This run uses the ASAP7 PDK with modified .lib files. The gates' delay, capacitance and power values were changed, so the results differ from those of the original ASAP7. The other PDK files (.lef, .gds, wire RC) are unchanged.

File: src/rtl/stdp_train_sequencer.sv
// Stimulus sequencer for the two-neuron HH/STDP core: runs pre->post pairing
// trials, then a pre-only test window in which neuron spike edges are counted.
module stdp_train_sequencer #(
  parameter int CNT_W   = 16,
  parameter int TRIAL_W = 8
) (
  input  logic               clk,
  input  logic               rst,
  input  logic               start,
  input  logic               abort,
  input  logic [7:0]         cfg_amp_pre,
  input  logic [7:0]         cfg_amp_post,
  input  logic [CNT_W-1:0]   cfg_t_pulse,
  input  logic [CNT_W-1:0]   cfg_t_gap,
  input  logic [CNT_W-1:0]   cfg_t_rest,
  input  logic [CNT_W-1:0]   cfg_t_test,
  input  logic [TRIAL_W-1:0] cfg_n_trials,
  input  logic               spike_pre,
  input  logic               spike_post,
  output logic [7:0]         i_pre,
  output logic [7:0]         i_post,
  output logic               busy,
  output logic               done,
  output logic [2:0]         phase,
  output logic [TRIAL_W-1:0] trial_idx,
  output logic [7:0]         pre_spike_cnt,
  output logic [7:0]         post_spike_cnt
);

  typedef enum logic [2:0] {
    S_IDLE = 3'd0, S_PRE = 3'd1, S_GAP1 = 3'd2, S_POST = 3'd3,
    S_GAP2 = 3'd4, S_REST = 3'd5, S_TEST = 3'd6, S_DONE = 3'd7
  } state_t;

  state_t             state, state_nxt;
  logic [CNT_W-1:0]   cnt, cnt_nxt;
  logic [TRIAL_W-1:0] trial_nxt;
  logic               accept;
  logic               last_trial;
  logic               spike_pre_p1, spike_post_p1;

  logic [7:0]         amp_pre_r, amp_post_r, amp_pre_v, amp_post_v;
  logic [CNT_W-1:0]   t_pulse_r, t_gap_r, t_rest_r, t_test_r;
  logic [CNT_W-1:0]   t_pulse_v, t_gap_v, t_rest_v, t_test_v;
  logic [TRIAL_W-1:0] n_trials_r, n_trials_v;

  // A zero duration still occupies one cycle; the counter holds cycles left minus one.
  function automatic logic [CNT_W-1:0] load_of(input logic [CNT_W-1:0] d);
    return (d == '0) ? '0 : d - CNT_W'(1);
  endfunction

  function automatic logic [7:0] sat_inc(input logic [7:0] c);
    return (c == 8'hFF) ? c : c + 8'd1;
  endfunction

  assign accept = (state == S_IDLE) && start && !abort;

  // On the accepting edge the live config is used, otherwise the latched copy.
  assign amp_pre_v  = accept ? cfg_amp_pre  : amp_pre_r;
  assign amp_post_v = accept ? cfg_amp_post : amp_post_r;
  assign t_pulse_v  = accept ? cfg_t_pulse  : t_pulse_r;
  assign t_gap_v    = accept ? cfg_t_gap    : t_gap_r;
  assign t_rest_v   = accept ? cfg_t_rest   : t_rest_r;
  assign t_test_v   = accept ? cfg_t_test   : t_test_r;
  assign n_trials_v = accept ? cfg_n_trials : n_trials_r;

  assign last_trial = ({1'b0, trial_idx} + (TRIAL_W+1)'(1)) >= {1'b0, n_trials_v};

  always_comb begin
    state_nxt = state;
    cnt_nxt   = cnt;
    trial_nxt = trial_idx;
    if (state == S_IDLE) begin
      if (accept) begin
        trial_nxt = '0;
        if (n_trials_v == '0) begin
          state_nxt = S_TEST;
          cnt_nxt   = load_of(t_test_v);
        end else begin
          state_nxt = S_PRE;
          cnt_nxt   = load_of(t_pulse_v);
        end
      end
    end else if (abort) begin
      state_nxt = S_IDLE;
    end else if (cnt != '0) begin
      cnt_nxt = cnt - CNT_W'(1);
    end else begin
      case (state)
        S_PRE:  begin state_nxt = S_GAP1; cnt_nxt = load_of(t_gap_v);   end
        S_GAP1: begin state_nxt = S_POST; cnt_nxt = load_of(t_pulse_v); end
        S_POST: begin state_nxt = S_GAP2; cnt_nxt = load_of(t_gap_v);   end
        S_GAP2: begin state_nxt = S_REST; cnt_nxt = load_of(t_rest_v);  end
        S_REST: begin
          if (last_trial) begin
            state_nxt = S_TEST;
            cnt_nxt   = load_of(t_test_v);
          end else begin
            state_nxt = S_PRE;
            cnt_nxt   = load_of(t_pulse_v);
            trial_nxt = trial_idx + TRIAL_W'(1);
          end
        end
        S_TEST:  state_nxt = S_DONE;
        default: state_nxt = S_IDLE;
      endcase
    end
  end

  // Stage p1: registered state, outputs decoded from the next state, spike edge detect
  always_ff @(posedge clk) begin
    if (rst) begin
      state          <= S_IDLE;
      cnt            <= '0;
      trial_idx      <= '0;
      phase          <= 3'd0;
      i_pre          <= 8'd0;
      i_post         <= 8'd0;
      busy           <= 1'b0;
      done           <= 1'b0;
      pre_spike_cnt  <= 8'd0;
      post_spike_cnt <= 8'd0;
      spike_pre_p1   <= 1'b0;
      spike_post_p1  <= 1'b0;
    end else begin
      state         <= state_nxt;
      cnt           <= cnt_nxt;
      trial_idx     <= trial_nxt;
      phase         <= state_nxt;
      i_pre         <= (state_nxt == S_PRE || state_nxt == S_TEST) ? amp_pre_v : 8'd0;
      i_post        <= (state_nxt == S_POST) ? amp_post_v : 8'd0;
      busy          <= (state_nxt != S_IDLE) && (state_nxt != S_DONE);
      done          <= (state_nxt == S_DONE);
      spike_pre_p1  <= spike_pre;
      spike_post_p1 <= spike_post;
      if (accept) begin
        pre_spike_cnt  <= 8'd0;
        post_spike_cnt <= 8'd0;
      end else if (state == S_TEST && !abort) begin
        if (spike_pre && !spike_pre_p1)   pre_spike_cnt  <= sat_inc(pre_spike_cnt);
        if (spike_post && !spike_post_p1) post_spike_cnt <= sat_inc(post_spike_cnt);
      end
    end
  end

  always_ff @(posedge clk) begin
    if (accept) begin
      amp_pre_r  <= cfg_amp_pre;
      amp_post_r <= cfg_amp_post;
      t_pulse_r  <= cfg_t_pulse;
      t_gap_r    <= cfg_t_gap;
      t_rest_r   <= cfg_t_rest;
      t_test_r   <= cfg_t_test;
      n_trials_r <= cfg_n_trials;
    end
  end

endmodule

File: config.mk
export PLATFORM = asap7
export DESIGN_NAME = stdp_train_sequencer
export DESIGN_NICKNAME = d
export VERILOG_FILES = /design/src/rtl/stdp_train_sequencer.sv
export SDC_FILE = /design/constraint.sdc
export NUM_CORES = 1
export LEC_CHECK = 0
export BC_NLDM_LIB_FILES = /design/modified/asap7sc7p5t_AO_RVT_FF_nldm_211120.lib /design/modified/asap7sc7p5t_INVBUF_RVT_FF_nldm_220122.lib /design/modified/asap7sc7p5t_OA_RVT_FF_nldm_211120.lib /design/modified/asap7sc7p5t_SIMPLE_RVT_FF_nldm_211120.lib /design/modified/asap7sc7p5t_SEQ_RVT_FF_nldm_220123.lib
export BUFFER_PORTS_ARGS = -buffer_cell BUFx3_ASAP7_75t_R
export CAP_MARGIN = 25
export CORE_MARGIN = 1.5
export CORE_UTILIZATION = 40
export CORNER = BC
export CTS_CLUSTER_DIAMETER = 25
export CTS_CLUSTER_SIZE = 12
export DETAILED_ROUTE_END_ITERATION = 10
export HOLD_SLACK_MARGIN = 8.0
export SLEW_MARGIN = 30
export SYNTH_ARGS = -nofsm -noshare
export SYNTH_HDL_FRONTEND = slang
export SYNTH_SLANG_ARGS = --single-unit
File: constraint.sdc
# times in ps, capacitances in fF
create_clock -name clk -period 336 [get_ports clk]
set_input_delay 84 -clock clk [delete_from_list [all_inputs] [get_ports clk]]
set_output_delay 84 -clock clk [all_outputs]
set_load 1 [all_outputs]
File: asap7_excerpts/config.mk
# From asap7/config.mk (excerpt)
# A value set with ?= is a default, which the design's own settings replace.
export DONT_USE_CELLS          = *x1p*_ASAP7* *xp*_ASAP7*
export DONT_USE_CELLS          += SDF* ICG*
export IO_PLACER_H             ?= M4
export IO_PLACER_V             ?= M5
export MIN_ROUTING_LAYER       ?= M2
export MIN_CLK_ROUTING_LAYER   ?= M4
export MAX_ROUTING_LAYER       ?= M7
File: asap7_excerpts/tech.lef
# From asap7/lef/asap7_tech_1x_201209.lef (excerpt)
LAYER M2
  TYPE ROUTING ;
  DIRECTION HORIZONTAL ;
  WIDTH 0.018 ;
  PITCH 0.045 0.036 ;
END M2
LAYER M3
  TYPE ROUTING ;
  DIRECTION VERTICAL ;
  PITCH 0.036 ;
  WIDTH 0.018 ;
END M3
LAYER M4
  TYPE ROUTING ;
  DIRECTION HORIZONTAL ;
  PITCH 0.048 ;
  WIDTH 0.024 ;
END M4
LAYER M5
  TYPE ROUTING ;
  DIRECTION VERTICAL ;
  PITCH 0.048 ;
  WIDTH 0.024 ;
END M5
LAYER M6
  TYPE ROUTING ;
  DIRECTION HORIZONTAL ;
  PITCH 0.064 ;
  WIDTH 0.032 ;
END M6
LAYER M7
  TYPE ROUTING ;
  DIRECTION VERTICAL ;
  PITCH 0.064 ;
  WIDTH 0.032 ;
  TYPE ROUTING ;
  DIRECTION VERTICAL ;
END M7
# From asap7/lef/asap7sc7p5t_28_R_1x_220121a.lef (excerpt)
SITE asap7sc7p5t
  CLASS CORE ;
  SIZE 0.054 BY 0.270 ;
END asap7sc7p5t
File: asap7_excerpts/setRC.tcl
# From asap7/setRC.tcl (excerpt)
# kohm/um and fF/um, for estimates until the routed wires are extracted.
set_layer_rc -layer M2 -resistance 4.62311E-02 -capacitance 1.84542E-01
set_layer_rc -layer M3 -resistance 3.63251E-02 -capacitance 1.53955E-01
set_layer_rc -layer M4 -resistance 2.03083E-02 -capacitance 1.89434E-01
set_layer_rc -layer M5 -resistance 1.93005E-02 -capacitance 1.71593E-01
set_layer_rc -layer M6 -resistance 1.18619E-02 -capacitance 1.76146E-01
set_layer_rc -layer M7 -resistance 1.25311E-02 -capacitance 1.47030E-01
set_wire_rc -signal -resistance 3.23151E-02 -capacitance 1.73323E-01
set_wire_rc -clock -resistance 5.13971E-02 -capacitance 1.44549E-01
File: asap7_excerpts/modified/cells.lib
/* modified .lib (not the original values) */
/* An excerpt, not the whole library; the values are the modified ones that the flow read. It holds,
   for a selection of cell families, the type with the most instances after synthesis of the first
   run. It also covers part of the worst setup path after synthesis of the first run. Delay tables
   are given for some arcs of that path, cut to the rows and columns near its slews and loads. Of an
   arc's conditions, only those that set its delay on the path are kept. Further tables are
   examples, with their first few index points only. Units and nominal conditions, the same in each
   file, are given once. Other cells, attributes and tables are omitted. */
/* /design/modified/asap7sc7p5t_AO_RVT_FF_nldm_211120.lib (modified) */
library (asap7sc7p5t_AO_RVT_FF_nldm_211120) {
  delay_model : table_lookup;
  capacitive_load_unit (1,ff);
  leakage_power_unit : "1pW";
  time_unit : "1ps";
  voltage_unit : "1V";
  nom_voltage : 0.77;
  lu_table_template (delay_template_7x7_x1) {
    variable_1 : input_net_transition;
    variable_2 : total_output_net_capacitance;
  }
  cell (AO21x1_ASAP7_75t_R) {
    area : 0.08748;
    leakage_power () {
      value : 47.5688;
    }
    pin (Y) {
      direction : output;
      function : "(A1 * A2) + (B)";
      timing () {
        related_pin : "A1";
        timing_sense : positive_unate;
        timing_type : combinational;
        cell_rise (delay_template_7x7_x1) {
          index_1 ("5, 10");
          index_2 ("0.72, 1.44, 2.88");
          values ( \
            "6.89108, 8.16234, 10.4394", \
            "7.38175, 8.65508, 10.9291" \
          );
        }
      }
    }
    pin (A1) {
      direction : input;
      capacitance : 0.837011;
    }
    pin (A2) {
      direction : input;
      capacitance : 0.856134;
    }
    pin (B) {
      direction : input;
      capacitance : 0.856525;
    }
  }
}
/* /design/modified/asap7sc7p5t_INVBUF_RVT_FF_nldm_220122.lib (modified) */
library (asap7sc7p5t_INVBUF_RVT_FF_nldm_211120) {
  lu_table_template (delay_template_7x7_x1) {
    variable_1 : input_net_transition;
    variable_2 : total_output_net_capacitance;
  }
  cell (BUFx2_ASAP7_75t_R) {
    area : 0.0729;
    leakage_power () {
      value : 84.3692;
    }
    pin (Y) {
      direction : output;
      function : "A";
    }
    pin (A) {
      direction : input;
      capacitance : 0.773236;
    }
  }
  cell (BUFx3_ASAP7_75t_R) {
    area : 0.08748;
    pin (Y) {
      direction : output;
      function : "A";
      timing () {
        related_pin : "A";
        timing_sense : positive_unate;
        timing_type : combinational;
        cell_rise (delay_template_7x7_x1) {
          index_1 ("5, 10, 20");
          index_2 ("5.76, 11.52");
          values ( \
            "10.9946, 14.6086", \
            "12.0118, 15.6206", \
            "13.8682, 17.4478" \
          );
        }
      }
    }
    pin (A) {
      direction : input;
      capacitance : 0.929307;
    }
  }
  cell (INVx1_ASAP7_75t_R) {
    area : 0.04374;
    leakage_power () {
      value : 19.2436;
    }
    pin (Y) {
      direction : output;
      function : "!A";
      timing () {
        related_pin : "A";
        timing_sense : negative_unate;
        timing_type : combinational;
        cell_rise (delay_template_7x7_x1) {
          index_1 ("5, 10");
          index_2 ("1.44, 2.88, 5.76");
          values ( \
            "6.39499, 9.84474, 16.6489", \
            "7.89517, 11.3294, 18.169" \
          );
        }
      }
    }
    pin (A) {
      direction : input;
      capacitance : 0.69739;
    }
  }
}
/* /design/modified/asap7sc7p5t_OA_RVT_FF_nldm_211120.lib (modified) */
library (asap7sc7p5t_OA_RVT_FF_nldm_211120) {
  lu_table_template (delay_template_7x7_x1) {
    variable_1 : input_net_transition;
    variable_2 : total_output_net_capacitance;
  }
  power_lut_template (power_template_7x7_x1) {
    variable_1 : input_transition_time;
    variable_2 : total_output_net_capacitance;
  }
  cell (OA21x2_ASAP7_75t_R) {
    area : 0.10206;
    leakage_power () {
      value : 99.4501;
    }
    pin (Y) {
      direction : output;
      function : "(A1 * B) + (A2 * B)";
      internal_power () {
        related_pin : "B";
        when : "(!A1 * A2)";
        rise_power (power_template_7x7_x1) {
          index_1 ("5, 10, 20");
          index_2 ("1.44, 2.88");
          values ( \
            "0.364815, 0.381698", \
            "0.354902, 0.370664", \
            "0.346911, 0.35819" \
          );
        }
      }
    }
    pin (A1) {
      direction : input;
      capacitance : 0.8657;
    }
    pin (A2) {
      direction : input;
      capacitance : 0.907886;
    }
    pin (B) {
      direction : input;
      capacitance : 0.890849;
    }
  }
  cell (OA222x2_ASAP7_75t_R) {
    area : 0.17496;
    pin (Y) {
      direction : output;
      function : "(A1 * B1 * C1) + (A1 * B1 * C2) + (A1 * B2 * C1) + (A1 * B2 * C2) + (A2 * B1 * C1) + (A2 * B1 * C2) + (A2 * B2 * C1) + (A2 * B2 * C2)";
      timing () {
        related_pin : "B2";
        timing_sense : positive_unate;
        timing_type : combinational;
        when : "(!A1 * A2 * !B1 * !C1 * C2)";
        cell_rise (delay_template_7x7_x1) {
          index_1 ("10, 20");
          index_2 ("2.88, 5.76");
          values ( \
            "24.0874, 28.1759", \
            "25.7947, 29.8649" \
          );
        }
      }
    }
    pin (A1) {
      direction : input;
      capacitance : 0.913987;
    }
    pin (A2) {
      direction : input;
      capacitance : 0.853105;
    }
    pin (B1) {
      direction : input;
      capacitance : 0.851379;
    }
    pin (B2) {
      direction : input;
      capacitance : 0.787612;
    }
    pin (C1) {
      direction : input;
      capacitance : 0.856293;
    }
    pin (C2) {
      direction : input;
      capacitance : 0.809549;
    }
  }
}
/* /design/modified/asap7sc7p5t_SIMPLE_RVT_FF_nldm_211120.lib (modified) */
library (asap7sc7p5t_SIMPLE_RVT_FF_nldm_250407) {
  lu_table_template (delay_template_7x7) {
    variable_1 : input_net_transition;
    variable_2 : total_output_net_capacitance;
  }
  power_lut_template (power_template_7x7) {
    variable_1 : input_transition_time;
    variable_2 : total_output_net_capacitance;
  }
  cell (AND2x2_ASAP7_75t_R) {
    area : 0.08748;
    cell_leakage_power : 63.0588;
    leakage_power () {
      value : 63.0588;
    }
    pin (Y) {
      direction : output;
      function : "(A * B)";
    }
    pin (A) {
      direction : input;
      capacitance : 0.791738;
    }
    pin (B) {
      direction : input;
      capacitance : 0.807815;
    }
  }
  cell (AND3x1_ASAP7_75t_R) {
    area : 0.08748;
    pin (Y) {
      direction : output;
      function : "(A * B * C)";
      timing () {
        related_pin : "C";
        timing_sense : positive_unate;
        timing_type : combinational;
        cell_rise (delay_template_7x7) {
          index_1 ("5, 10");
          index_2 ("0.72, 1.44");
          values ( \
            "12.1654, 14.015", \
            "12.6408, 14.4871" \
          );
        }
      }
    }
    pin (A) {
      direction : input;
      capacitance : 0.914651;
    }
    pin (B) {
      direction : input;
      capacitance : 0.857426;
    }
    pin (C) {
      direction : input;
      capacitance : 0.903584;
    }
  }
  cell (MAJx2_ASAP7_75t_R) {
    area : 0.13122;
    cell_leakage_power : 87.3728;
    leakage_power () {
      value : 87.3728;
    }
    pin (Y) {
      direction : output;
      function : "(A * B) + (A * C) + (B * C)";
      timing () {
        related_pin : "A";
        timing_sense : positive_unate;
        timing_type : combinational;
        cell_rise (delay_template_7x7) {
          index_1 ("5, 10");
          index_2 ("1.44, 2.88");
          values ( \
            "14.9038, 17.2096", \
            "16.1991, 18.5013" \
          );
        }
      }
    }
    pin (A) {
      direction : input;
      capacitance : 0.719497;
    }
    pin (B) {
      direction : input;
      capacitance : 1.36326;
    }
    pin (C) {
      direction : input;
      capacitance : 1.174;
    }
  }
  cell (NAND2x1_ASAP7_75t_R) {
    area : 0.08748;
    cell_leakage_power : 59.8787;
    leakage_power () {
      value : 59.8787;
    }
    pin (Y) {
      direction : output;
      function : "(!A) + (!B)";
      timing () {
        related_pin : "A";
        timing_sense : negative_unate;
        timing_type : combinational;
        cell_rise (delay_template_7x7) {
          index_1 ("5, 10");
          index_2 ("0.72, 1.44");
          values ( \
            "6.2815, 7.90333", \
            "7.60912, 9.24064" \
          );
        }
      }
    }
    pin (A) {
      direction : input;
      capacitance : 1.42425;
    }
    pin (B) {
      direction : input;
      capacitance : 1.42633;
    }
  }
  cell (NOR2x1_ASAP7_75t_R) {
    area : 0.08748;
    cell_leakage_power : 30.7348;
    leakage_power () {
      value : 30.7348;
    }
    pin (Y) {
      direction : output;
      function : "(!A * !B)";
      timing () {
        related_pin : "A";
        timing_sense : negative_unate;
        timing_type : combinational;
        cell_rise (delay_template_7x7) {
          index_1 ("5, 10, 20");
          index_2 ("0.72, 1.44, 2.88");
          values ( \
            "5.56019, 7.10824, 10.136", \
            "6.55892, 8.15638, 11.1993", \
            "7.8456, 9.75021, 13.1314" \
          );
        }
      }
    }
    pin (A) {
      direction : input;
      capacitance : 1.20928;
    }
    pin (B) {
      direction : input;
      capacitance : 1.22565;
    }
  }
  cell (OR4x1_ASAP7_75t_R) {
    area : 0.10206;
    cell_leakage_power : 56.6808;
    leakage_power () {
      value : 56.6808;
    }
    pin (Y) {
      direction : output;
      function : "(A) + (B) + (C) + (D)";
      timing () {
        related_pin : "A";
        timing_sense : positive_unate;
        timing_type : combinational;
        cell_rise (delay_template_7x7) {
          index_1 ("5, 10");
          index_2 ("0.72, 1.44");
          values ( \
            "7.75321, 9.35404", \
            "8.86101, 10.4638" \
          );
        }
      }
    }
    pin (A) {
      direction : input;
      capacitance : 0.965687;
    }
    pin (B) {
      direction : input;
      capacitance : 0.902058;
    }
    pin (C) {
      direction : input;
      capacitance : 0.900131;
    }
    pin (D) {
      direction : input;
      capacitance : 0.926751;
    }
  }
  cell (XNOR2x2_ASAP7_75t_R) {
    area : 0.16038;
    cell_leakage_power : 118.861;
    leakage_power () {
      value : 118.861;
    }
    pin (Y) {
      direction : output;
      function : "(A * B) + (!A * !B)";
      timing () {
        related_pin : "B";
        timing_sense : non_unate;
        timing_type : combinational;
        cell_rise (delay_template_7x7) {
          index_1 ("10, 20, 40");
          index_2 ("1.44, 2.88");
          values ( \
            "15.6586, 17.2902", \
            "17.5553, 19.1858", \
            "20.1485, 21.7807" \
          );
        }
      }
      internal_power () {
        related_pin : "B";
        rise_power (power_template_7x7) {
          index_1 ("5, 10, 20");
          index_2 ("1.44, 2.88, 5.76");
          values ( \
            "1.35814, 1.37957, 1.39776", \
            "1.34516, 1.36531, 1.38461", \
            "1.3373, 1.35785, 1.37733" \
          );
        }
      }
    }
    pin (A) {
      direction : input;
      capacitance : 1.36362;
    }
    pin (B) {
      direction : input;
      capacitance : 1.27807;
    }
  }
}
/* /design/modified/asap7sc7p5t_SEQ_RVT_FF_nldm_220123.lib (modified) */
library (asap7sc7p5t_SEQ_RVT_FF_nldm_220123) {
  lu_table_template (delay_template_7x7) {
    variable_1 : input_net_transition;
    variable_2 : total_output_net_capacitance;
  }
  power_lut_template (passive_power_template_7x1) {
    variable_1 : input_transition_time;
  }
  cell (DFFHQNx1_ASAP7_75t_R) {
    area : 0.2916;
    leakage_power () {
      value : 70.8281;
    }
    pin (QN) {
      direction : output;
      function : "IQN";
      timing () {
        related_pin : "CLK";
        timing_sense : non_unate;
        timing_type : rising_edge;
        cell_rise (delay_template_7x7) {
          index_1 ("5, 10, 20");
          index_2 ("0.72, 1.44, 2.88");
          values ( \
            "34.7675, 38.1988, 43.8089", \
            "36.3876, 39.7779, 45.3944", \
            "39.0285, 42.4618, 48.0708" \
          );
        }
      }
    }
    pin (CLK) {
      direction : input;
      capacitance : 0.626412;
      internal_power () {
        when : "(!D * !QN)";
        fall_power (passive_power_template_7x1) {
          index_1 ("5, 10, 20");
          values ( \
            "0.846728, 0.839893, 0.83381" \
          );
        }
      }
    }
    pin (D) {
      direction : input;
      capacitance : 0.74562;
    }
    ff (IQN,IQNN) {
      clocked_on : "CLK";
      next_state : "!D";
    }
  }
}
The following results are with the modified .lib, not the original.
# [Word-level counts from Yosys, hierarchy flattened]
# Cells that the tools add are included.
[totals] input_bits=94 register_bits=151 word_cells=108
[op_classes] n_mux=31 reduce_logical=28 n_bitwise=4 n_lt_le_gt_ge=1 n_eq_ne=17 addsub=9
[op_table] op="$mux W16" n=14
[op_table] op="$sub A16 B1 Y16 const B" n=5
[op_table] op="$mux W8" n=9
[op_table] op="$logic_not A16 Y1" n=4
[op_table] op="$pmux W16 S4" n=1
[op_table] op="$add A8 B1 Y8 const B" n=3
[op_table] op="$mux W3" n=6
[op_table] op="$pmux W3 S6" n=1
[op_table] op="$eq A8 B8 Y1 const B" n=2
[op_table] op="$reduce_bool A16 Y1" n=1
[op_table] op="$eq A3 B3 Y1 const B" n=5
[op_table] op="$add A8 B1 Y9 const B" n=1
[op_table] op="$eq A3 B2 Y1 const B" n=3
[op_table] op="$ge A9 B8 Y1" n=1
[op_table] op="$reduce_and A3 Y1" n=3
[op_table] op="$logic_not A8 Y1" n=1
[op_table] op="$reduce_or A2 Y1" n=4
[op_table] op="$eq A3 B1 Y1 const B" n=2
[op_table] op="$logic_and A1 B1 Y1" n=6
[op_table] op="$reduce_bool A6 Y1" n=1
[op_table] op="$reduce_and A5 Y1" n=1
[op_table] op="$ne A2 B1 Y1 const B" n=2
[op_table] op="$ne A2 B2 Y1 const B" n=2
[op_table] op="$not A1 Y1" n=4
[op_table] op="6 further kinds" n=8

# [Logic depth before layout (Yosys ltp)]
# Gate-level depths: netlist of the first run.
[logic_depth] depth_word=14 depth_mapped=15 mapped_depth_nobuf=10

# [Least setup slack after synthesis of the first run]
# No wires, ideal clock.
[synth_timing] path_kind="input to register" start="input start" end="register cnt[9]" path_stages=12 n_path_buf=3 arrival_time_ps=290.7 path_slack_ps=29.8 path_cell_list="INVx1 BUFx3 BUFx2 BUFx2 OA31x2 OA222x2 AND4x1 XNOR2x2 AND3x1 OA21x2 OA31x2 OA211x2"
[synth_via] elab_chain_cells=10 elab_cells_between_ends=30 cone_classes="add/sub (4); order compare (1); eq/ne (1); mux (16); reduce/logical (8)"
[synth_rtl] item="start, declared" line_no="9" source="input logic start,"
[synth_rtl] item="$logic_and A1 B1 Y1 (*) (2 in a row)" line_no="56" source="assign accept = (state == S_IDLE) && start && !abort;"
[synth_rtl] item="$mux W16"
[synth_rtl] item="$sub A16 B1 Y16 / $logic_not A16 Y1 (equally long branches)" line_no="49" source="return (d == '0) ? '0 : d - CNT_W'(1);"
[synth_rtl] item="$mux W16" line_no="49"
[synth_rtl] item="$mux W16" line_no="95" source="if (last_trial) begin"
[synth_rtl] item="$pmux W16 S4" line_no="89" source="case (state)"
[synth_rtl] item="$mux W16" line_no="86" source="end else if (cnt != '0) begin"
[synth_rtl] item="$mux W16" line_no="84" source="end else if (abort) begin"
[synth_rtl] item="$mux W16" line_no="73" source="if (state == S_IDLE) begin"
[synth_rtl] item="end signal, assigned" line_no="127" source="cnt <= cnt_nxt;"
[synth_rtl] item="end, declared" line_no="36" source="logic [CNT_W-1:0] cnt, cnt_nxt;"
# Mark *: on every way between the ends. The rest lies on a longest branch, timed or not. The select of a mux whose other input is x is not followed.
# A chain may end at the register's enable or synchronous reset.

# [Worst setup path after layout of the first run]
[layout_timing] start="register state[1]" end="register cnt[5]"
[layout_via] elab_chain_cells=11 elab_cells_between_ends=39 cone_classes="add/sub (4); order compare (1); eq/ne (7); mux (16); reduce/logical (11)"
[layout_rtl] item="start, declared" line_no="35" source="state_t state, state_nxt;"
[layout_rtl] item="start signal, assigned" line_no="126" source="state <= state_nxt;"
[layout_rtl] item="$logic_not A3 Y1" line_no="56, 73"
[layout_rtl] item="$logic_and A1 B1 Y1 (2 in a row)" line_no="56"
[layout_rtl] item="$mux W16"
[layout_rtl] item="$sub A16 B1 Y16 / $logic_not A16 Y1 (equally long branches)" line_no="49"
[layout_rtl] item="$mux W16" line_no="49"
[layout_rtl] item="$mux W16" line_no="95"
[layout_rtl] item="$pmux W16 S4" line_no="89"
[layout_rtl] item="$mux W16" line_no="86"
[layout_rtl] item="$mux W16" line_no="84"
[layout_rtl] item="$mux W16" line_no="73"
# Several ways; a longest one is shown, not always the timed one. The select of a mux whose other input is x is not followed.

# [The excerpt's cells in the synthesized netlist of the first run]
[synth_cell_usage] cell="DFFHQNx1" n=151 total_area_um2=44.032
[synth_cell_usage] cell="INVx1" n=123 total_area_um2=5.380
[synth_cell_usage] cell="OA21x2" n=111 total_area_um2=11.329
[synth_cell_usage] cell="NAND2x1" n=91 total_area_um2=7.961
[synth_cell_usage] cell="BUFx2" n=67 total_area_um2=4.884
[synth_cell_usage] cell="AND2x2" n=63 total_area_um2=5.511
[synth_cell_usage] cell="AO21x1" n=57 total_area_um2=4.986
[synth_cell_usage] cell="OR4x1" n=54 total_area_um2=5.511
[synth_cell_usage] cell="AND3x1" n=52 total_area_um2=4.549
[synth_cell_usage] cell="XNOR2x2" n=50 total_area_um2=8.019
[synth_cell_usage] cell="NOR2x1" n=34 total_area_um2=2.974
[synth_cell_usage] cell="BUFx3" n=10 total_area_um2=0.875
[synth_cell_usage] cell="OA222x2" n=1 total_area_um2=0.175
[synth_cell_usage] cell="MAJx2" n=1 total_area_um2=0.131
[synth_cell_usage] cell="types not in the excerpt (33)" n=348 total_area_um2=45.388
[synth_cell_usage] cell="all cells" n=1213 total_area_um2=151.705

# [Cell delays on the worst setup path before layout of the first run]
# No wires, ideal clock.
[synth_launch] path_kind="input to register" input_arrival_ps=84.0
[synth_path_arcs] cell="INVx1" pins="A to Y" edge_in_out="fall to rise" input_slew_ps=0.0 load_cap_fF=1.81 cell_delay_ps=5.8
[synth_path_arcs] cell="BUFx3" pins="A to Y" edge_in_out="rise to rise" input_slew_ps=10.5 load_cap_fF=8.96 cell_delay_ps=14.1
[synth_path_arcs] cell="BUFx2" pins="A to Y" edge_in_out="rise to rise" input_slew_ps=14.2 load_cap_fF=10.60 cell_delay_ps=19.4
[synth_path_arcs] cell="BUFx2" pins="A to Y" edge_in_out="rise to rise" input_slew_ps=23.3 load_cap_fF=10.31 cell_delay_ps=20.6
[synth_path_arcs] cell="OA31x2" pins="A2 to Y" edge_in_out="rise to rise" input_slew_ps=22.8 load_cap_fF=3.88 cell_delay_ps=23.3
[synth_path_arcs] cell="OA222x2" pins="B2 to Y" edge_in_out="rise to rise" input_slew_ps=13.7 load_cap_fF=3.82 cell_delay_ps=26.1
[synth_path_arcs] cell="AND4x1" pins="D to Y" edge_in_out="rise to rise" input_slew_ps=14.9 load_cap_fF=3.56 cell_delay_ps=23.0
[synth_path_arcs] cell="XNOR2x2" pins="B to Y" edge_in_out="rise to rise" input_slew_ps=19.2 load_cap_fF=1.56 cell_delay_ps=17.5
[synth_path_arcs] cell="AND3x1" pins="C to Y" edge_in_out="rise to rise" input_slew_ps=6.7 load_cap_fF=0.89 cell_delay_ps=12.8
[synth_path_arcs] cell="OA21x2" pins="B to Y" edge_in_out="rise to rise" input_slew_ps=7.2 load_cap_fF=1.34 cell_delay_ps=13.3
[synth_path_arcs] cell="OA31x2" pins="A1 to Y" edge_in_out="rise to rise" input_slew_ps=7.3 load_cap_fF=0.80 cell_delay_ps=16.5
[synth_path_arcs] cell="OA211x2" pins="A2 to Y" edge_in_out="rise to rise" input_slew_ps=6.4 load_cap_fF=0.75 cell_delay_ps=14.5
[synth_path_end] arrival_time_ps=290.7 required_time_ps=320.5 path_slack_ps=29.8

The following results are with the modified .lib, not the original.
==> flow_summary_export.csv, run 1 <==
group,metric,value,unit
route,ant_nets,0,
worst_setup_path,cp.required,377,ps
sta,setup_viol,0,
route,drt_iter0_drc,249,
floorplan,fp.dieH,22.5,µm
placed_design,dp.cells,1458,
cells_and_area,multi_input_area,95.3,µm²
logic_synthesis,seq_area_frac_synth,0.290,
clocking,clkLatencyLatePin,49,ps
global_route,grt_max_degree,39,
worst_setup_path,r2r_setup_slack,25,ps
worst_setup_path,worstSetupPathType,"flip-flop to flip-flop",
flow_run,cap_violations,0,
sta,relSlewSlack,0.680,
global_route,grt_pass1_vias,10500,
worst_setup_path,arrival,352,ps
logic_synthesis,synth_area_leaders,"DFFHQNx1, OA21x2, XNOR2x2",
global_route,grt_pass1_wl,5940,µm
placed_design,port_buffers,138,
worst_setup_path,r2r_cells,10,
placed_design,hpwl,3130,µm
worst_setup_path,start_kind,"flip-flop",
cells_and_area,ff_latch_area,44.0,µm²
cells_and_area,fin_cells,1490,
global_route,track_usage,0.0925,
sta,fmax,3210,MHz
min_path,holdCritPathClass,"flip-flop to flip-flop",
pwr,powerDensity,14800,nW/µm²
sta,period_share,0.926,
logic_synthesis,ys_async_sr_fraction,0,
placed_design,place.gp.congestion,0.564,
worst_setup_path,path_max_fanout,23,
cells_and_area,drive_above_1_share,0.422,
floorplan,io_pins,139,
sta,rsz0062_at_grt,"false",
worst_setup_path,endpoint_kind,"flip-flop",
pwr,irDropWorstVdd,5.53,mV
sta,fin_skew,4.76,ps
clocking,clockBufferDepth,2,
pwr,power_leakage,83.4,nW
logic_synthesis,yosysTopAreaCell,"DFFHQNx1",
logic_synthesis,synth_top_area_share,0.290,
route,num_vias,12000,
global_route,grt_remaining_overflow,0,
logic_synthesis,syn_area,152,µm²
clocking,cts_buffers,17,
cells_and_area,fillers,1848,
clocking,clock_sinks,151,
sta,finalHoldViolCount,0,
cells_and_area,syn_to_final_growth,14.0,%
clocking,cts_tree,"done",
floorplan,fp-row-count,71,
clocking,cts_max_level,4,
route,post_drt_wl_per_cell,2.68,µm
logic_synthesis,dominantRegCellSynth,"DFFHQNx1",
min_path,hold_depth,1,
route,finalWirelength,3990,µm
outcome,status,"finished, final reports clean",
route,via_per_inst,8.06,
logic_synthesis,syn_nets,1307,
clocking,cts_root_buf,"BUFx4",
logic_synthesis,synth.distinct_cells,47,
clocking,ctsHoldBuffers,0,
sta,slew_viol_final,0,
sta,setup_tns,0,ps
floorplan,core,373,µm²
clocking,ctsResizeCount,0,
cells_and_area,antenna_cells,0,
logic_synthesis,syn_area_per_cell,0.125,µm²
floorplan,start_util,0.407,
clocking,cts_setup_buffers,0,
route,drc,0,
cells_and_area,final_nets,1429,
logic_synthesis,ys_ff_latch,151,
logic_synthesis,synthCells,1213,
floorplan,die_area,505,µm²
logic_synthesis,ys_warn_count,1,
clocking,cts.clk_slew.worst_paths,10,ps
sta,tightest_slew,102,ps
route,drt_pass1_iterations,4,
floorplan,die_x,22.5,µm
sta,period_needed,311,ps
-- placed cells by master, fill, tap and decap left out, types with 5 or more instances in the layout --
| cell type | netlist | final |
|---|---|---|
| OA211x2 | 38 | 38 |
| OR2x2 | 29 | 29 |
| OA31x2 | 20 | 20 |
| OR5x1 | 18 | 18 |
| XNOR2x2 | 50 | 50 |
| OA21x2 | 111 | 111 |
| AOI21x1 | 27 | 27 |
| NAND3x1 | 5 | 5 |
| AO31x2 | 19 | 19 |
| AO22x1 | 12 | 12 |
| BUFx6f | 4 | 14 |
| BUFx10 | 0 | 16 |
| INVx1 | 123 | 123 |
| NOR3x1 | 8 | 8 |
| AND3x1 | 52 | 52 |
| AO221x1 | 16 | 16 |
| OAI21x1 | 27 | 27 |
| AOI211x1 | 5 | 5 |
| AO32x1 | 9 | 9 |
| BUFx3 | 10 | 174 |
| AND2x2 | 63 | 63 |
| OR3x1 | 28 | 27 |
| AO21x1 | 57 | 57 |
| AND4x1 | 43 | 43 |
| AND5x1 | 14 | 14 |
| NOR2x1 | 34 | 34 |
| NAND2x1 | 91 | 91 |
| OR4x1 | 54 | 54 |
| DFFHQNx1 | 151 | 151 |
-- flip-flops by register name, indices dropped and copies added (netlist names) --
name / flops
amp_post_r: 8
amp_pre_r: 8
busy: 1
cnt: 16
done: 1
i_post: 8
i_pre: 8
n_trials_r: 8
post_spike_cnt: 8
pre_spike_cnt: 8
spike_post_p1: 1
spike_pre_p1: 1
state: 3
t_gap_r: 16
t_pulse_r: 16
t_rest_r: 16
t_test_r: 16
trial_idx: 8
-- logic make-up (layout without fill, tap and decap cells) --
group           count (synthesis)  after routing  share of synthesized area
simple gates                  446            446                      0.283
compound gates                352            352                      0.287
buf+inv                       209            344                     0.0817
flops                         151            151                      0.290
xor+xnor                       54             54                     0.0571
fa+ha+maj                       1              1                   0.000865
-- worst paths after layout --
path | start | to
max | state[1] | cnt[5]
max reg2reg | state[1] | cnt[5]
min | pre_spike_cnt[7] | pre_spike_cnt[7]
min reg2reg | pre_spike_cnt[7] | pre_spike_cnt[7]
-- critical path, cell delays in order (launching register included) --
cell and delay (ps):
DFFHQNx1 54, NAND3x2 33, OR3x4 31, BUFx6f 15, AOI21x1 17, OR4x2 45, OA211x2 33, OA21x2 14
NOR2x1 7, AND5x1 23, AOI21x1 4
-- power breakdown --
part           total (mW)  internal, mW  switching, mW
combinational       0.841         0.448          0.393
sequential          0.987         0.920         0.0670
clock               0.735         0.358          0.377
total                2.56          1.73          0.837
-- cell usage after synthesis, types with 4 or more instances --
| cell | number |
|---|---|
| AND2x2 | 63 |
| AND3x1 | 52 |
| AND4x1 | 43 |
| AND5x1 | 14 |
| AO21x1 | 57 |
| AO221x1 | 16 |
| AO22x1 | 12 |
| AO31x2 | 19 |
| AO32x1 | 9 |
| AOI211x1 | 5 |
| AOI21x1 | 27 |
| BUFx2 | 67 |
| BUFx3 | 10 |
| BUFx6f | 4 |
| DFFHQNx1 | 151 |
| INVx1 | 123 |
| NAND2x1 | 91 |
| NAND3x1 | 5 |
| NOR2x1 | 34 |
| NOR3x1 | 8 |
| OA211x2 | 38 |
| OA21x2 | 111 |
| OA31x2 | 20 |
| OAI21x1 | 27 |
| OR2x2 | 29 |
| OR3x1 | 28 |
| OR4x1 | 54 |
| OR5x1 | 18 |
| XNOR2x2 | 50 |
| XOR2x2 | 4 |
-- cell type report --
class / count / share of cell area
clock buffer: 19 / 0.0215
clock inverter: 13 / 0.0171
inverter: 124 / 0.0315
multi-input combinational: 853 / 0.551
sequential: 151 / 0.255
tap: 142 / 0.0240
timing repair buffer: 188 / 0.0999
-- stage by stage --
stage	cell area (µm²)	setup WS, ps	util	hold slack, ps	total power, mW
detailed placement	166	14.5	0.446	37.5	1.84
global route	173	17.3	0.464	38.4	2.62
CTS	173	32.1	0.464	37.9	2.57
finish	173	24.9	0.464	37.3	2.56
global placement	166	15.6	0.446	38.0	1.84
floorplan	152	29.8	-	35.8	1.72
-- routing by layer --
metal | up-vias | global-route usage | routed length (µm)
M5 | 0 | 0.0198 | 88
M6 | 0 | 0 | 0
M2 | 6615 | 0.228 | 1690
M3 | 734 | 0.174 | 1820
M1 | 4593 | - | -
M7 | - | 0 | 0
M4 | 70 | 0.0291 | 388
(Power assumes the default switching activity.)
==> run 2, diff against run 1 <==
Settings changed: PLACE_DENSITY set to 0.62, REMOVE_ABC_BUFFERS set to 1, TNS_END_PERCENT set to 20.
The following results are with the modified .lib, not the original.
==> flow_summary_export.csv, run 2 (same netlist as run 1, synthesis figures left out) <==
group,metric,value,unit
sta,fin_skew,5.40,ps
cells_and_area,post-route-util,0.463,
global_route,grt_pass1_wl,5760,µm
clocking,ctsResizeCount,0,
sta,tightest_slew,110,ps
clocking,cts.clk_slew.worst_paths,10,ps
route,drc,0,
clocking,ctsHoldBuffers,0,
pwr,irDropWorstVdd,5.45,mV
clocking,cts_tree,"done",
route,finalWirelength,3830,µm
floorplan,die_x,22.5,µm
sta,period_needed,298,ps
route,drt_pass1_iterations,4,
pwr,power.internal,1.71,mW
sta,fmax,3360,MHz
global_route,track_usage,0.0891,
worst_setup_path,endpoint_kind,"flip-flop",
cells_and_area,final_nets,1437,
pwr,p_switching,0.813,mW
sta,setup_tns,0,ps
clocking,cts_max_level,4,
sta,whs,38.1,ps
placed_design,place_ws,20.1,ps
cells_and_area,final_common_cell,"BUFx3",
floorplan,die_area,505,µm²
pwr,pwr-share-clk,0.281,
pwr,comb_power_share,0.329,
sta,period_share,0.886,
pwr,power_leakage,84.1,nW
clocking,cts_setup_buffers,0,
global_route,grt_pass1_vias,10700,
sta,worst_slack,38.4,ps
worst_setup_path,worstSetupPathType,"flip-flop to flip-flop",
clocking,clockBufferDepth,2,
worst_setup_path,start_kind,"flip-flop",
sta,rsz0062_at_grt,"false",
flow_run,cap_violations,0,
sta,finalHoldViolCount,0,
clocking,cts_buffers,17,
cells_and_area,drive_above_1_share,0.424,
clocking,cts_root_buf,"BUFx4",
worst_setup_path,path_max_fanout,20,
cells_and_area,fin_area,173,µm²
clocking,clock_sinks,151,
route,wirelength_m2,1530,µm
sta,setup_viol,0,
route,via_per_inst,7.96,
route,drt_iter0_drc,235,
floorplan,fp-row-count,71,
pwr,p_seq_frac,0.391,
pwr,swShare,0.322,
worst_setup_path,arrival,339,ps
min_path,holdCritPathClass,"flip-flop to flip-flop",
pwr,p_total,2.52,mW
clocking,clkLatencyLatePin,50,ps
cells_and_area,antenna_cells,0,
global_route,grt_max_degree,38,
floorplan,core,373,µm²
outcome,status,"finished, final reports clean",
global_route,grt_remaining_overflow,0,
cells_and_area,most-common-layout-cells,"BUFx3, DFFHQNx1, INVx1",
route,num_vias,11900,
placed_design,hpwl,3000,µm
route,wl_m4,362,µm
placed_design,port_buffers,138,
floorplan,fp.dieH,22.5,µm
worst_setup_path,cp.required,377,ps
floorplan,io_pins,139,
sta,relSlewSlack,0.656,
pwr,powerDensity,14600,nW/µm²
cells_and_area,syn_to_final_growth,13.8,%
sta,slew_viol_final,0,
cells_and_area,fin_cells,1497,
route,route.m3.wl,1800,µm
placed_design,dpl_cell_area,167,µm²
route,ant_nets,0,
route,post_drt_wl_per_cell,2.56,µm
placed_design,dp.cells,1466,
floorplan,start_util,0.407,
placed_design,place.gp.congestion,0.568,
==> run 2: changes by cell type in the layout (fill, tap and decap cells not counted), sizes merged <==
cell,delta
BUF,+7
INV,+3
CKINVDC,-3
==> run 2: path summary, 6_finish.rpt <==
check,startpoint,end,slack (ps),cells after the start
worst max-delay path,state[2],cnt[2],38,12
worst min-delay path,pre_spike_cnt[7],pre_spike_cnt[7],38,1
worst min register to register,pre_spike_cnt[7],pre_spike_cnt[7],38,1
worst max register to register,state[2],cnt[2],38,12
==> run 2: metal layers <==
metal / vias to the layer above / share of wire / track usage
M7: - / 0 / 0
M6: 0 / 0 / 0
M5: 0 / 0.033 / 0.0233
M4: 101 / 0.095 / 0.0262
M3: 719 / 0.47 / 0.176
M2: 6489 / 0.40 / 0.208
M1: 4609 / - / -
==> run 2: final cells by class <==
cell class              count  area [µm²]
well taps                 142        4.14
clock inverters            13        2.17
flip-flops and latches    151        44.0
clock buffers              18        3.60
fillers                  1871         200
inverters                 124        5.44
multi-input cells         853        95.3
repair buffers            196        17.9
==> run 2: power by group through the flow <==
stage	sequential [mW]	clock, mW	combinational [mW]
2_1_floorplan	1.00	0	0.699
3_3_place_gp	1.01	0	0.825
3_5_place_dp	1.01	0	0.826
4_1_cts	0.988	0.714	0.828
5_1_grt	0.990	0.735	0.854
6_report	0.986	0.709	0.830
==> run 2: worst max-delay path: stages (launching register included) <==
cell and delay [ps]:
DFFHQNx1 37, BUFx3 19, AND3x1 28, AND3x1 23
BUFx6f 14, OAI21x1 22, INVx1 14, OR4x1 22
OA21x2 22, BUFx3 16, AO22x1 12, OR4x1 21
OA21x2 14
==> run 3, diff against run 2 <==
Settings changed: CORE_UTILIZATION 40 to 35, PLACE_DENSITY 0.62 to 0.56.
The following results are with the modified .lib, not the original.
==> flow_summary_export.csv, run 3 (same netlist as run 1, synthesis figures left out) <==
group,metric,value,unit
route,wl_m4,402,µm
cells_and_area,fillers,2122,
cells_and_area,drive_above_1_share,0.424,
cells_and_area,final_nets,1436,
placed_design,place_ws,12.4,ps
sta,worst_slack,17.7,ps
route,num_vias,11800,
clocking,clkLatencyLatePin,51,ps
pwr,power_leakage,84.0,nW
floorplan,die_area,567,µm²
floorplan,die_x,23.8,µm
clocking,clock_sinks,151,
sta,finalHoldViolCount,0,
sta,fmax,3140,MHz
sta,setup_viol,0,
pwr,irDropWorstVdd,6.81,mV
route,finalWirelength,4080,µm
route,post_drt_wl_per_cell,2.70,µm
clocking,cts_setup_buffers,0,
global_route,grt_pass1_wl,6000,µm
pwr,powerDensity,14700,nW/µm²
sta,rsz0062_at_grt,"false",
sta,relSlewSlack,0.709,
floorplan,fp-row-count,76,
clocking,ctsResizeCount,0,
floorplan,io_pins,139,
cells_and_area,antenna_cells,0,
route,route.m3.wl,1860,µm
clocking,cts.clk_slew.worst_paths,11,ps
route,ant_nets,0,
worst_setup_path,cp.required,378,ps
global_route,track_usage,0.0858,
sta,period_share,0.947,
sta,tightest_slew,93.0,ps
clocking,clockBufferDepth,2,
floorplan,core,427,µm²
clocking,cts_max_level,4,
cells_and_area,most-common-layout-cells,"BUFx3, DFFHQNx1, INVx1",
route,wirelength_m2,1700,µm
worst_setup_path,start_kind,"flip-flop",
worst_setup_path,arrival,360,ps
cells_and_area,ff_latch_area,44.0,µm²
global_route,grt_max_degree,32,
cells_and_area,final_common_cell,"BUFx3",
clocking,cts_tree,"done",
global_route,grt_remaining_overflow,0,
worst_setup_path,worstSetupPathType,"flip-flop to flip-flop",
worst_setup_path,path_max_fanout,21,
cells_and_area,syn_to_final_growth,14.7,%
floorplan,start_util,0.356,
route,drt_pass1_iterations,4,
clocking,cts_buffers,17,
floorplan,fp.dieH,23.8,µm
route,via_per_inst,7.81,
route,drt_iter0_drc,226,
clocking,ctsHoldBuffers,0,
route,drc,0,
min_path,holdCritPathClass,"input pin to flip-flop",
sta,slew_viol_final,0,
cells_and_area,multi_input_area,95.3,µm²
placed_design,hpwl,3170,µm
clocking,cts_root_buf,"BUFx4",
sta,fin_skew,5.87,ps
global_route,grt_pass1_vias,10600,
placed_design,port_buffers,138,
placed_design,place.gp.congestion,0.594,
outcome,status,"finished, final reports clean",
flow_run,cap_violations,0,
sta,whs,37.4,ps
sta,period_needed,318,ps
worst_setup_path,endpoint_kind,"flip-flop",
run 3: cell types whose count changed in the layout (fill, tap and decap cells not counted), sizes merged:
| cell | previous run | this run |
|---|---|---|
| BUF | 214 | 212 |
| CKINVDC | 4 | 9 |
| INV | 133 | 130 |
run 3: routing by layer:
layer  share of wire  global-route usage
M2              0.42               0.200
M3              0.46               0.162
M5             0.029              0.0238
M7                 0                   0
M6                 0                   0
M4             0.099              0.0344
run 3: worst max-delay path, cell delays in order (launching register included):
cell and delay [ps]:
DFFHQNx1 55, AND3x1 44, BUFx3 25, AND5x1 26, AOI21x1 11, OR4x2 43
OA211x2 33, OA21x2 15, NOR2x1 7, AND5x1 23, AOI21x1 4
run 3: final timing paths:
kind | start | endpoint | slack (ps) | cells past startpoint
hold / removal | cfg_amp_pre[3] | amp_pre_r[3] | 37 | 2
hold reg to reg | pre_spike_cnt[7] | pre_spike_cnt[7] | 39 | 1
setup reg to reg | state[0] | cnt[5] | 18 | 10
setup / recovery | state[0] | cnt[5] | 18 | 10
run 3: power by group:
group          total (mW)  switching (mW)  internal, mW
clock network       0.738           0.394         0.344
logic               0.837           0.389         0.448
registers           0.985          0.0645         0.921
run 3: final cells by class:
cell class,count,share of cell area
Sequential cell,151,0.253
Clock buffer,17,0.0194
Timing Repair Buffer,195,0.102
Clock inverter,15,0.0207
Multi-Input combinational cell,853,0.548
Tap cell,152,0.0255
Inverter,124,0.0313
run 3: metrics by stage:
stage                     total power, mW  instances  cell area, µm²  utilization  setup TNS [ps]
after floorplan                      1.70       1128             145            -          -28081
final                                2.56       1507             174        0.408               0
after global placement               1.84       1475             167        0.392               0
after CTS                            2.57       1507             174        0.408               0
after global routing                 2.63       1507             174        0.408               0
after detailed placement             1.84       1475             167        0.392               0
